## src/rtl/scc_reg_pkg.sv

```systemverilog
// SCC channel register file: shared address map, scan state and limits.
// Used by scc_channel_regs and scc_scan_sequencer.
package scc_reg_pkg;

  localparam int MAX_CH = 8;
  localparam int IDX_W  = $clog2(MAX_CH);

  localparam logic [7:0] ADDR_FREQ_BASE = 8'h00;
  localparam logic [7:0] ADDR_VOL_BASE  = 8'h10;
  localparam logic [7:0] ADDR_ENABLE    = 8'h1F;
  localparam logic [7:0] ADDR_MODE      = 8'h20;

  typedef enum logic {
    IDLE = 1'b0,
    SCAN = 1'b1
  } scan_state_t;

endpackage

```

## src/rtl/scc_scan_sequencer.sv

```systemverilog
// Scan FSM: walks channel index 0..NUM_CH-1 once per slot_start.
// load/load_idx preview the next cycle so data can be registered alongside.
module scc_scan_sequencer
  import scc_reg_pkg::*;
#(
  parameter int NUM_CH = 5
) (
  input  logic             clk,
  input  logic             reset,
  input  logic             slot_start,
  output logic             valid,
  output logic [IDX_W-1:0] idx,
  output logic             load,
  output logic [IDX_W-1:0] load_idx
);

  localparam logic [IDX_W-1:0] LAST = IDX_W'(NUM_CH - 1);

  scan_state_t      state_q, state_d;
  logic [IDX_W-1:0] idx_q, idx_d;

  always_ff @(posedge clk) begin
    if (reset) begin
      state_q <= IDLE;
      idx_q   <= '0;
    end else begin
      state_q <= state_d;
      idx_q   <= idx_d;
    end
  end

  always_comb begin
    state_d = state_q;
    idx_d   = idx_q;
    case (state_q)
      IDLE: begin
        if (slot_start) begin
          state_d = SCAN;
          idx_d   = '0;
        end
      end
      SCAN: begin
        if (idx_q == LAST) begin
          state_d = IDLE;
          idx_d   = '0;
        end else begin
          idx_d = idx_q + 1'b1;
        end
      end
      default: begin
        state_d = IDLE;
        idx_d   = '0;
      end
    endcase
  end

  assign valid    = (state_q == SCAN);
  assign idx      = idx_q;
  assign load     = (state_d == SCAN);
  assign load_idx = idx_d;

endmodule

```

## src/rtl/scc_channel_regs.sv

```systemverilog
// SCC channel registers with scan output and phase-reset requests.
// Define SCC_REG_READBACK_EN to return stored values on reads.
module scc_channel_regs
  import scc_reg_pkg::*;
#(
  parameter int NUM_CH = 5,
  parameter int FREQ_W = 12,
  parameter int VOL_W  = 4
) (
  input  logic              clk,
  input  logic              reset,
  input  logic              reg_wrreq,
  input  logic              reg_rdreq,
  input  logic [7:0]        reg_address,
  input  logic [7:0]        reg_wrdata,
  output logic [7:0]        reg_rddata,
  output logic              reg_rddata_en,
  input  logic              slot_start,
  output logic              ch_valid,
  output logic [2:0]        ch_index,
  output logic [FREQ_W-1:0] ch_frequency_count,
  output logic [VOL_W-1:0]  ch_volume,
  output logic              ch_enable,
  output logic              ch_phase_reset,
  output logic              reg_freq_reset_mode
);

  localparam logic [3:0] CH_LIM = 4'(NUM_CH);

  logic [FREQ_W-1:0] freq [NUM_CH];
  logic [VOL_W-1:0]  vol  [NUM_CH];
  logic [NUM_CH-1:0] en;
  logic [NUM_CH-1:0] pend;
  logic [NUM_CH-1:0] pend_set;
  logic [NUM_CH-1:0] pend_clr;
  logic              mode;

  logic [IDX_W-1:0] f_ch;
  logic [IDX_W-1:0] v_ch;
  logic             f_hit;
  logic             v_hit;
  logic             en_hit;
  logic             mode_hit;
  logic             rd_go;
  logic [7:0]       rd_val;

  logic             seq_valid;
  logic [IDX_W-1:0] seq_idx;
  logic             load;
  logic [IDX_W-1:0] load_idx;

  scc_scan_sequencer #(
    .NUM_CH(NUM_CH)
  ) u_seq (
    .clk       (clk),
    .reset     (reset),
    .slot_start(slot_start),
    .valid     (seq_valid),
    .idx       (seq_idx),
    .load      (load),
    .load_idx  (load_idx)
  );

  assign f_ch     = reg_address[3:1];
  assign v_ch     = reg_address[2:0];
  assign f_hit    = (reg_address[7:4] == ADDR_FREQ_BASE[7:4])
                 && ({1'b0, f_ch} < CH_LIM);
  assign v_hit    = (reg_address[7:3] == ADDR_VOL_BASE[7:3])
                 && ({1'b0, v_ch} < CH_LIM);
  assign en_hit   = (reg_address == ADDR_ENABLE);
  assign mode_hit = (reg_address == ADDR_MODE);
  assign rd_go    = reg_rdreq & ~reg_wrreq;

  // A new request in the same cycle as the clear keeps the bit pending
  assign pend_set = (reg_wrreq && f_hit && mode)
                  ? (NUM_CH'(1) << f_ch) : '0;
  assign pend_clr = (ch_valid && ch_phase_reset)
                  ? (NUM_CH'(1) << ch_index) : '0;

  always_ff @(posedge clk) begin
    if (reset) begin
      for (int i = 0; i < NUM_CH; i++) begin
        freq[i] <= '0;
        vol[i]  <= '0;
      end
      en   <= '0;
      mode <= 1'b0;
      pend <= '0;
    end else begin
      if (reg_wrreq) begin
        unique case (1'b1)
          f_hit: begin
            if (reg_address[0])
              freq[f_ch][FREQ_W-1:8] <= reg_wrdata[FREQ_W-9:0];
            else
              freq[f_ch][7:0] <= reg_wrdata;
          end
          v_hit:    vol[v_ch] <= reg_wrdata[VOL_W-1:0];
          en_hit:   en        <= reg_wrdata[NUM_CH-1:0];
          mode_hit: mode      <= reg_wrdata[5];
          default: ;
        endcase
      end
      pend <= (pend & ~pend_clr) | pend_set;
    end
  end

  always_comb begin
    rd_val = 8'hFF;
`ifdef SCC_REG_READBACK_EN
    unique case (1'b1)
      f_hit: begin
        if (reg_address[0])
          rd_val = 8'(freq[f_ch][FREQ_W-1:8]);
        else
          rd_val = freq[f_ch][7:0];
      end
      v_hit:    rd_val = 8'(vol[v_ch]);
      en_hit:   rd_val = 8'(en);
      mode_hit: rd_val = {2'b00, mode, 5'b00000};
      default:  rd_val = 8'hFF;
    endcase
`endif
  end

  always_ff @(posedge clk) begin
    if (reset) begin
      reg_rddata    <= '0;
      reg_rddata_en <= 1'b0;
    end else begin
      reg_rddata_en <= rd_go;
      if (rd_go)
        reg_rddata <= rd_val;
    end
  end

  always_ff @(posedge clk) begin
    if (reset || !load) begin
      ch_frequency_count <= '0;
      ch_volume          <= '0;
      ch_enable          <= 1'b0;
      ch_phase_reset     <= 1'b0;
    end else begin
      ch_frequency_count <= freq[load_idx];
      ch_volume          <= vol[load_idx];
      ch_enable          <= en[load_idx];
      ch_phase_reset     <= pend[load_idx];
    end
  end

  assign ch_valid            = seq_valid;
  assign ch_index            = seq_idx;
  assign reg_freq_reset_mode = mode;

endmodule
```

## config.mk

```make
export PLATFORM = ihp-sg13g2
export DESIGN_NAME = scc_channel_regs
export DESIGN_NICKNAME = d
export VERILOG_FILES = /design/src/rtl/scc_reg_pkg.sv /design/src/rtl/scc_scan_sequencer.sv /design/src/rtl/scc_channel_regs.sv
export SDC_FILE = /design/constraint.sdc
export NUM_CORES = 1
export LEC_CHECK = 0
export ABC_AREA = 1
export BUFFER_PORTS_ARGS = -buffer_cell sg13g2_buf_2
export CAP_MARGIN = 5
export CORE_MARGIN = 30
export CORE_UTILIZATION = 57
export DETAILED_ROUTE_END_ITERATION = 7
export GPL_TIMING_DRIVEN = 0
export PLACE_DENSITY_LB_ADDON = 0.15
export SKIP_CTS_REPAIR_TIMING = 1
export SLEW_MARGIN = 20
export SYNTH_ARGS = -nofsm -noshare
export SYNTH_HDL_FRONTEND = slang
export SYNTH_SLANG_ARGS = --single-unit
```

## constraint.sdc

```tcl
create_clock -name clk -period 1.4 [get_ports clk]
set_input_delay 0.07 -clock clk [delete_from_list [all_inputs] [get_ports clk]]
set_output_delay 0.07 -clock clk [all_outputs]
set_load 0.05 [all_outputs]
```

==> results of run 1 <==
worst max-delay path, cell delays in order (launching register included):
cell and delay [ns]:
dfrbpq_2 0.21, nor2_2 0.09, nand2_2 0.09, nand2_2 0.07
nand2_2 0.10, buf_8 0.10, nor2_2 0.11, and2_1 0.14
buf_8 0.09, buf_16 0.07, buf_16 0.07, nand2_2 0.04
nor2b_2 0.09, nor2_2 0.05
layer usage:
layer   part of all wire  wire [um]  vias up
Metal5            0.0019         48        -
Metal4             0.082       2100        2
Metal3              0.41      10600      263
Metal2              0.50      12900     2590
Metal1                 -          -     2839
Yosys cell counts:
library cell,n,share of area
a21oi_1,16,0.014
o21ai_1,52,0.045
a21oi_2,1,0.0014
buf_2,6,0.0052
nor4_1,1,0.0010
and2_1,1,0.00086
and3_1,1,0.0012
inv_1,46,0.024
nor4_2,1,0.0021
buf_1,27,0.019
nor3_1,5,0.0043
tiehi,1,0.00069
nand4_1,2,0.0021
nand3_1,54,0.047
nor2b_2,3,0.0036
nor2_1,34,0.023
inv_2,3,0.0021
dfrbpq_1,115,0.54
a21o_1,1,0.0012
buf_4,6,0.0083
nand2b_1,2,0.0017
inv_4,1,0.0010
nand2_1,302,0.21
nor2b_1,21,0.018
nand2_2,8,0.0083
nor2_2,13,0.013
buf_8,3,0.0067
state kept, by name, indices dropped and copies added, names as in the netlist:
signal / count
pend: 5
ch_volume: 4
u_seq.valid: 1
ch_frequency_count: 12
ch_phase_reset: 1
vol: 20
reg_freq_reset_mode: 1
freq: 60
en: 5
ch_enable: 1
u_seq.idx: 3
reg_rddata_en: 1
reg_rddata: 1
cell type report:
class                           count  share of cell area
Tie cell                          115              0.0602
Timing Repair Buffer              127               0.105
Inverter                           50              0.0205
Sequential cell                   115               0.407
Clock inverter                     13             0.00510
Multi-Input combinational cell    518               0.304
Clock buffer                       49              0.0617
Buffer                             41              0.0366
path summary, 6_finish.rpt:
path / to
max: ch_frequency_count[7]
max reg2reg: ch_frequency_count[7]
min: freq[2][10]
min reg2reg: freq[2][6]
per-stage QoR:
step | TNS, ns | power [mW] | worst slack (ns)
final | -0.303 | 7.78 | -0.0362
after global routing | -1.93 | 7.99 | -0.0822
after CTS | -7.48 | 7.61 | -0.551
after detailed placement | -7.62 | 4.88 | -0.533
after global placement | -0.312 | 4.85 | -0.0698
after floorplan | 0 | 4.73 | 0.0221
kinds of logic after synthesis:
group,after synthesis
simple gates,448
flops,115
buf+inv,92
compound gates,70
other cells,1
where the power goes:
part	total (mW)	switching, mW	internal [mW]
clock network	2.79	1.07	1.72
registers	4.46	0.00517	4.45
logic	0.528	0.320	0.208
total	7.78	1.39	6.38
cell usage in the layout (no fill, tap or decap), drive strengths merged, types with 17 or more instances in the layout:
cell	n
dfrbpq	115
tiehi	115
inv	63
dlygate4sd3	19
o21ai	52
nor2	47
a21oi	17
nor2b	24
buf	198
nand2	310
nand3	54
==> impl_metrics.csv, run 1 <==
group,metric,value,unit
global_route,metal4_usage,0.00171,
sta,hold_viol,0,
setup_path,required,1.70,ns
sta,max_slew_margin,0.864,
cts,tritoncts,"built",
placed_design,gp_congestion,0.516,
die,ios,53,
yosys,yosysUniqueCellTypes,27,
setup_path,reg2reg_depth,13,
die,n_tap_cell,0,
sta,fin_skew,0.00949,ns
cells_and_area,nets,1038,
status,violations,"max-fanout violations, negative setup slack",
detailed_routing,postRouteWirelength,25600,um
global_route,grt_overflow,0,
setup_path,r2r_start,"u_seq.idx[0]",
detailed_routing,first_pass_iters,4,
die,start_util,0.586,
global_route,first_global_vias,5373,
run,maxCapViolations,0,
sta,rsz0062_at_grt,"true",
placed_design,portBuffers,50,
global_route,busiest_layer,"Metal2",
placed_design,dpl_cell_area,12000,um^2
setup_path,startpoint_type,"flip-flop",
status,status,"complete, but fails checks",
detailed_routing,drt.antenna.violating_nets,0,
yosys,syn_area_per_cell,14.5,um^2
detailed_routing,via_per_inst,5.54,
sta,drv_fanout,1,
cells_and_area,diodes,0,
cts,clock_latency,0.43,ns
die,num_rows,35,
min_path,hold_start,"reg_address[1]",
placed_design,hpwlAfterDp,18500,um
yosys,ys_seq_area_frac,0.536,
sta,post-route-period-util,1.03,
cells_and_area,final_cell_area,13900,um^2
cts,numCtsBuffers,49,
yosys,yosys.area_share.xor_xnor,0,
global_route,grt_pass1_wl,36600,um
detailed_routing,drt-wirelength-per-cell,24.9,um
sta,finalSetupViolations,18,
yosys,synth_compound_area_frac,0.0613,
sta,worstMarginPinSlew,0.342,ns
power,p_leak,343,nW
cells_and_area,utilization,0.774,
sta,slew_violations,0,
cts,clk_transition_reported_paths,0.04,ns
cells_and_area,multi_input_area,4220,um^2
setup_path,crit_path_start,"u_seq.idx[0]",
sta,fmax,0.696,GHz
detailed_routing,vias,5694,
yosys,netlist_area,10500,um^2
cts,cts-root-buf,"buf_4",
cts,htreeDepth,5,
yosys,synth-simple-area-share,0.336,
global_route,grt_max_degree,17,
die,die_h,196,um
setup_path,critPathMaxFanout,8,
global_route,grt_use_metal3,0.130,
global_route,antenna_found_initial,0,
cts,clockBufferDepth,3,
sta,post-route-min-period,1.44,ns
yosys,yosys_warnings,5,
die,die-area,38300,um^2
setup_path,cp-end-kind,"flip-flop",
power,cellPowerDensity,561,nW/um^2
global_route,grt_use_total,0.0828,
setup_path,crit_arrival,1.74,ns
yosys,postSynthCellCount,726,
detailed_routing,drc,0,
setup_path,rrSetupSlack,-0.04,ns
sta,worst_slack,-0.0362,ns
min_path,hold_depth,5,
global_route,grtUsagemetal2,0.208,
cts,clock_sinks,115,
cells_and_area,drive_gt1_frac,0.174,
cells_and_area,final_cells,1028,
die,dieWidth,196,um
cells_and_area,seqCellArea,5640,um^2
die,coreArea,17900,um^2
setup_path,worstSetupPathType,"flip-flop to flip-flop",
sta,whs,0.0414,ns
power,peakVddDrop,6.59,mV
yosys,synth_comb_area_leader,"simple AND/OR/NAND/NOR gates",
min_path,hp-class,"primary input to flip-flop",
detailed_routing,drt_first_iter_violations,380,
yosys,ys_seq_elements,115,
cells_and_area,syn_to_final_growth,32.1,%
yosys,synthMuxAreaShare,0,
placed_design,dp_cells,919,
cells_and_area,fill_cells,781,
Power figures use the tool's default switching activity.
==> inputs of run 2 (changes only) <==
--- a/config.mk
+++ b/config.mk
@@ -9,12 +9,11 @@
 export BUFFER_PORTS_ARGS = -buffer_cell sg13g2_buf_2
 export CAP_MARGIN = 5
 export CORE_MARGIN = 30
-export CORE_UTILIZATION = 57
+export CORE_UTILIZATION = 51
 export DETAILED_ROUTE_END_ITERATION = 7
 export GPL_TIMING_DRIVEN = 0
 export PLACE_DENSITY_LB_ADDON = 0.15
 export SKIP_CTS_REPAIR_TIMING = 1
-export SLEW_MARGIN = 20
 export SYNTH_ARGS = -nofsm -noshare
 export SYNTH_HDL_FRONTEND = slang
 export SYNTH_SLANG_ARGS = --single-unit
==> constraint.sdc (replaced) <==
create_clock -name clk -period 1.3 [get_ports clk]
set_input_delay 0.065 -clock clk [delete_from_list [all_inputs] [get_ports clk]]
set_output_delay 0.065 -clock clk [all_outputs]
set_load 0.05 [all_outputs]
==> impl_metrics.csv, run 2 (same netlist as run 1, synthesis figures left out) <==
group,metric,value,unit
cells_and_area,nets,1032,
setup_path,rrSetupSlack,-0.11,ns
detailed_routing,drt_first_iter_violations,416,
power,p_sw,1.80,mW
die,dieWidth,203,um
min_path,hold_depth,5,
setup_path,startpoint_type,"flip-flop",
power,cellPowerDensity,730,nW/um^2
detailed_routing,first_pass_iters,4,
min_path,hp-class,"primary input to flip-flop",
sta,max_slew_margin,0.860,
setup_path,rr_endpoint,"ch_frequency_count[8]",
cells_and_area,syn_to_final_growth,37.0,%
detailed_routing,postRouteWirelength,25000,um
detailed_routing,drt.antenna.violating_nets,0,
placed_design,pre_cts_slack,-0.617,ns
die,die-area,41400,um^2
sta,worst_slack,-0.107,ns
status,status,"complete, but fails checks",
sta,worstMarginPinSlew,0.351,ns
setup_path,crit_arrival,1.64,ns
cells_and_area,reg.largest.list,"freq x60, vol x20, ch_frequency_count x12",
cts,tritoncts,"built",
detailed_routing,drc,0,
sta,fin_skew,0.00416,ns
run,maxCapViolations,0,
global_route,antenna_found_initial,0,
power,clkPwrFrac,0.489,
placed_design,gp_congestion,0.521,
cts,clk_transition_reported_paths,0.02,ns
cts,htreeDepth,5,
power,p_leak,457,nW
placed_design,hpwlAfterDp,18500,um
sta,post-route-period-util,1.08,
global_route,grt_overflow,0,
setup_path,worstSetupPathType,"flip-flop to flip-flop",
die,num_rows,37,
cells_and_area,top_register,"freq",
die,coreArea,20000,um^2
power,p_sw_frac,0.172,
cells_and_area,drive_gt1_frac,0.181,
setup_path,r2r_start,"u_seq.valid",
cts,clock_latency,0.36,ns
power,pwr-share-seq,0.459,
setup_path,required,1.54,ns
sta,rsz0062_at_grt,"true",
detailed_routing,via_per_inst,5.44,
cells_and_area,final_cell_area,14400,um^2
die,die_h,203,um
detailed_routing,vias,5570,
setup_path,reg2reg_depth,12,
cells_and_area,final_common_cell,"nand2_1",
die,start_util,0.525,
cts,clock_sinks,115,
sta,fmax,0.711,GHz
detailed_routing,drt-wirelength-per-cell,24.4,um
sta,drv_fanout,1,
cts,numCtsBuffers,49,
sta,post-route-min-period,1.41,ns
power,p_comb_frac,0.052,
cells_and_area,seqCellArea,5640,um^2
min_path,hold-path-endpoint,"reg_freq_reset_mode",
placed_design,dpl_cell_area,12000,um^2
cells_and_area,mostFrequentLayoutCells,"nand2_1 (291), tiehi (115), dfrbpq_1 (112)",
sta,finalSetupViolations,15,
sta,hold_viol,0,
cells_and_area,largest_register_ffs,60,
power,p_int,8.71,mW
global_route,first_global_vias,5375,
power,peakVddDrop,10.0,mV
global_route,grt_use_total,0.0784,
global_route,grt_pass1_wl,36900,um
cts,clockBufferDepth,3,
min_path,hold_start,"reg_address[7]",
setup_path,cp-end-kind,"flip-flop",
cells_and_area,multi_input_area,4230,um^2
cells_and_area,fill_cells,923,
setup_path,critPathMaxFanout,8,
status,violations,"max-fanout violations, negative setup slack",
die,n_tap_cell,0,
die,ios,53,
placed_design,portBuffers,50,
cts,cts-root-buf,"buf_8",
global_route,grt_max_degree,17,
sta,slew_violations,0,
cells_and_area,diodes,0,
run 2: worst max path at each step:
| stage | start | end | slack [ns] | depth (start not counted) |
|---|---|---|---|---|
| global route | u_seq.valid | ch_frequency_count[6] | -0.18 | 12 |
| detailed placement | u_seq.valid | ch_frequency_count[8] | -0.62 | 14 |
| finish | u_seq.valid | ch_frequency_count[8] | -0.11 | 12 |
| global placement | u_seq.idx[0] | ch_frequency_count[8] | -0.17 | 9 |
| floorplan | u_seq.idx[0] | ch_frequency_count[1] | 0.03 | 11 |
| CTS | u_seq.valid | ch_frequency_count[8] | -0.65 | 14 |
run 2: layer usage:
layer | part of all wire | wire [um] | global-route usage | vias up
Metal5 | 0.0034 | 86 | 0.00100 | -
Metal4 | 0.054 | 1360 | 0.00210 | 4
Metal3 | 0.42 | 10500 | 0.123 | 194
Metal2 | 0.52 | 13100 | 0.195 | 2546
Metal1 | - | - | - | 2826
run 2: final cells by class:
type / instances / share of cell area
Tie cell: 115 / 0.0580
Sequential cell: 115 / 0.392
Multi-Input combinational cell: 518 / 0.294
Inverter: 50 / 0.0198
Buffer: 41 / 0.0310
Timing Repair Buffer: 121 / 0.0952
Clock inverter: 13 / 0.00492
Clock buffer: 51 / 0.106
run 2: per-stage QoR:
stage	TNS [ns]	power [mW]	utilization	instances	hold WS, ns
floorplan	0	5.10	-	840	0.132
detailed placement	-13.27	5.26	0.600	919	0.249
global placement	-2.05	5.23	0.589	890	0.241
global route	-2.61	10.7	0.719	1024	0.0287
finish	-0.934	10.5	0.719	1024	0.0353
CTS	-9.17	10.4	0.679	983	-0.135
run 2: critical path, cell delays in order (launching register included):
cell      delay, ns
dfrbpq_2       0.19
buf_4          0.11
inv_1          0.06
nor2_2         0.06
nand2_2        0.07
nand2_2        0.07
buf_1          0.15
buf_4          0.17
nand2_1        0.08
o21ai_1        0.09
nand2_1        0.08
nor2b_2        0.11
nor2_2         0.05
run 2: power by group through the flow:
stage / clock network [mW] / registers, mW / logic (mW)
after floorplan: 0 / 4.87 / 0.226
after global placement: 0 / 4.85 / 0.374
after detailed placement: 0 / 4.85 / 0.411
after CTS: 5.15 / 4.82 / 0.414
after global routing: 5.34 / 4.82 / 0.588
final: 5.14 / 4.82 / 0.549
==> inputs of run 3 (changes only) <==
--- a/config.mk
+++ b/config.mk
@@ -9,7 +9,8 @@
 export BUFFER_PORTS_ARGS = -buffer_cell sg13g2_buf_2
 export CAP_MARGIN = 5
 export CORE_MARGIN = 30
-export CORE_UTILIZATION = 51
+export CORE_UTILIZATION = 53
+export CTS_BUF_LIST = sg13g2_buf_4
 export DETAILED_ROUTE_END_ITERATION = 7
 export GPL_TIMING_DRIVEN = 0
 export PLACE_DENSITY_LB_ADDON = 0.15
==> impl_metrics.csv, run 3 (same netlist as run 1, synthesis figures left out) <==
group,metric,value,unit
status,status,"complete, but fails checks",
status,violations,"max-fanout violations, negative setup slack",
sta,fin_skew,0.0104,ns
cells_and_area,mostFrequentLayoutCells,"nand2_1 (289), tiehi (115), dfrbpq_1 (112)",
global_route,first_global_vias,5217,
placed_design,dp_cells,919,
detailed_routing,vias,5508,
detailed_routing,via_per_inst,5.37,
sta,post-route-min-period,1.38,ns
die,dieWidth,201,um
setup_path,critPathMaxFanout,8,
global_route,antenna_found_initial,0,
power,p_int,6.43,mW
sta,max_slew_margin,0.869,
power,p_sw_frac,0.175,
setup_path,startpoint_type,"flip-flop",
sta,rsz0062_at_grt,"true",
setup_path,worstSetupPathType,"flip-flop to flip-flop",
cells_and_area,final_common_cell,"nand2_1",
die,num_rows,37,
placed_design,gp_congestion,0.508,
sta,drv_fanout,1,
setup_path,crit_arrival,1.63,ns
sta,slew_violations,0,
cells_and_area,top_register,"freq",
power,p_leak,442,nW
die,die_h,201,um
min_path,hp-class,"primary input to flip-flop",
die,n_tap_cell,0,
cells_and_area,drive_gt1_frac,0.187,
cells_and_area,largest_register_ffs,60,
detailed_routing,drc,0,
sta,fmax,0.726,GHz
cts,clk_transition_reported_paths,0.04,ns
power,clkPwrFrac,0.310,
cts,clock_sinks,115,
die,coreArea,19600,um^2
die,die-area,40300,um^2
cts,tritoncts,"built",
cells_and_area,seqCellArea,5640,um^2
detailed_routing,postRouteWirelength,24400,um
cts,numCtsBuffers,49,
power,p_sw,1.36,mW
detailed_routing,drt-wirelength-per-cell,23.7,um
sta,worstMarginPinSlew,0.328,ns
cells_and_area,syn_to_final_growth,31.2,%
cts,clockBufferDepth,3,
cells_and_area,reg.largest.list,"freq x60, vol x20, ch_frequency_count x12",
detailed_routing,first_pass_iters,4,
global_route,grt_overflow,0,
power,cellPowerDensity,566,nW/um^2
placed_design,portBuffers,50,
power,pwr-share-seq,0.616,
sta,worst_slack,-0.0775,ns
detailed_routing,drt_first_iter_violations,301,
cells_and_area,fill_cells,961,
setup_path,required,1.55,ns
power,p_comb_frac,0.074,
power,peakVddDrop,23.9,mV
run,maxCapViolations,0,
die,start_util,0.536,
placed_design,pre_cts_slack,-0.633,ns
global_route,grt_max_degree,17,
cts,clock_latency,0.37,ns
cts,cts-root-buf,"buf_4",
cells_and_area,nets,1035,
sta,post-route-period-util,1.06,
setup_path,cp-end-kind,"flip-flop",
cts,htreeDepth,5,
cells_and_area,final_cells,1026,
sta,finalSetupViolations,14,
sta,timing.setup.tns,-0.668,ns
detailed_routing,drt.antenna.violating_nets,0,
global_route,grt_pass1_wl,35300,um
placed_design,hpwlAfterDp,18400,um
cells_and_area,diodes,0,
cells_and_area,multi_input_area,4250,um^2
sta,hold_viol,0,
global_route,grt_use_total,0.0782,
die,ios,53,
run 3: worst paths after layout:
path / cells after the start / slack, ns / start / endpoint
max reg2reg: 13 / -0.08 / u_seq.idx[0] / ch_volume[1]
min reg2reg: 2 / 0.29 / freq[0][10] / freq[0][10]
max: 13 / -0.08 / u_seq.idx[0] / ch_volume[1]
min: 4 / 0.03 / slot_start / u_seq.valid
run 3: metal layers:
metal | vias to the layer above | GRT usage | routed length (um)
Metal4 | 4 | 0.000333 | 1300
Metal5 | - | 0 | 56
Metal1 | 2837 | - | -
Metal2 | 2467 | 0.196 | 12700
Metal3 | 200 | 0.124 | 10300
run 3: worst max-delay path, stage by stage, from the launching register on:
cell	delay, ns
dfrbpq_2	0.22
nor2_2	0.10
nand2_2	0.07
nand2_2	0.06
nand2_2	0.09
buf_1	0.09
nor2_2	0.09
and2_1	0.13
buf_8	0.09
buf_16	0.07
buf_16	0.07
nand2_2	0.04
nor2b_2	0.09
nor2_2	0.04
run 3: final cells by class:
class                      instances  share of cell area
clock inverter                    14             0.00553
timing repair buffer             124               0.106
sequential                       115               0.409
clock buffer                      49              0.0516
inverter                          50              0.0208
buffer                            41              0.0377
multi-input combinational        518               0.308
tie                              115              0.0606
run 3: stage by stage:
step / hold WS, ns / instance area, um^2 / util / power [mW]
3_5_place_dp: 0.248 / 12000 / 0.612 / 5.27
2_1_floorplan: 0.132 / 11300 / - / 5.10
4_1_cts: -0.146 / 12800 / 0.652 / 7.64
6_report: 0.0329 / 13800 / 0.703 / 7.79
3_3_place_gp: 0.242 / 11800 / 0.601 / 5.23
5_1_grt: 0.00925 / 13800 / 0.703 / 8.03
run 3: power by group through the flow:
stage | sequential (mW) | clock [mW] | combinational, mW
after floorplan | 4.87 | 0 | 0.226
after global placement | 4.85 | 0 | 0.374
after detailed placement | 4.85 | 0 | 0.411
after CTS | 4.80 | 2.43 | 0.412
after global routing | 4.80 | 2.62 | 0.613
final | 4.80 | 2.42 | 0.575
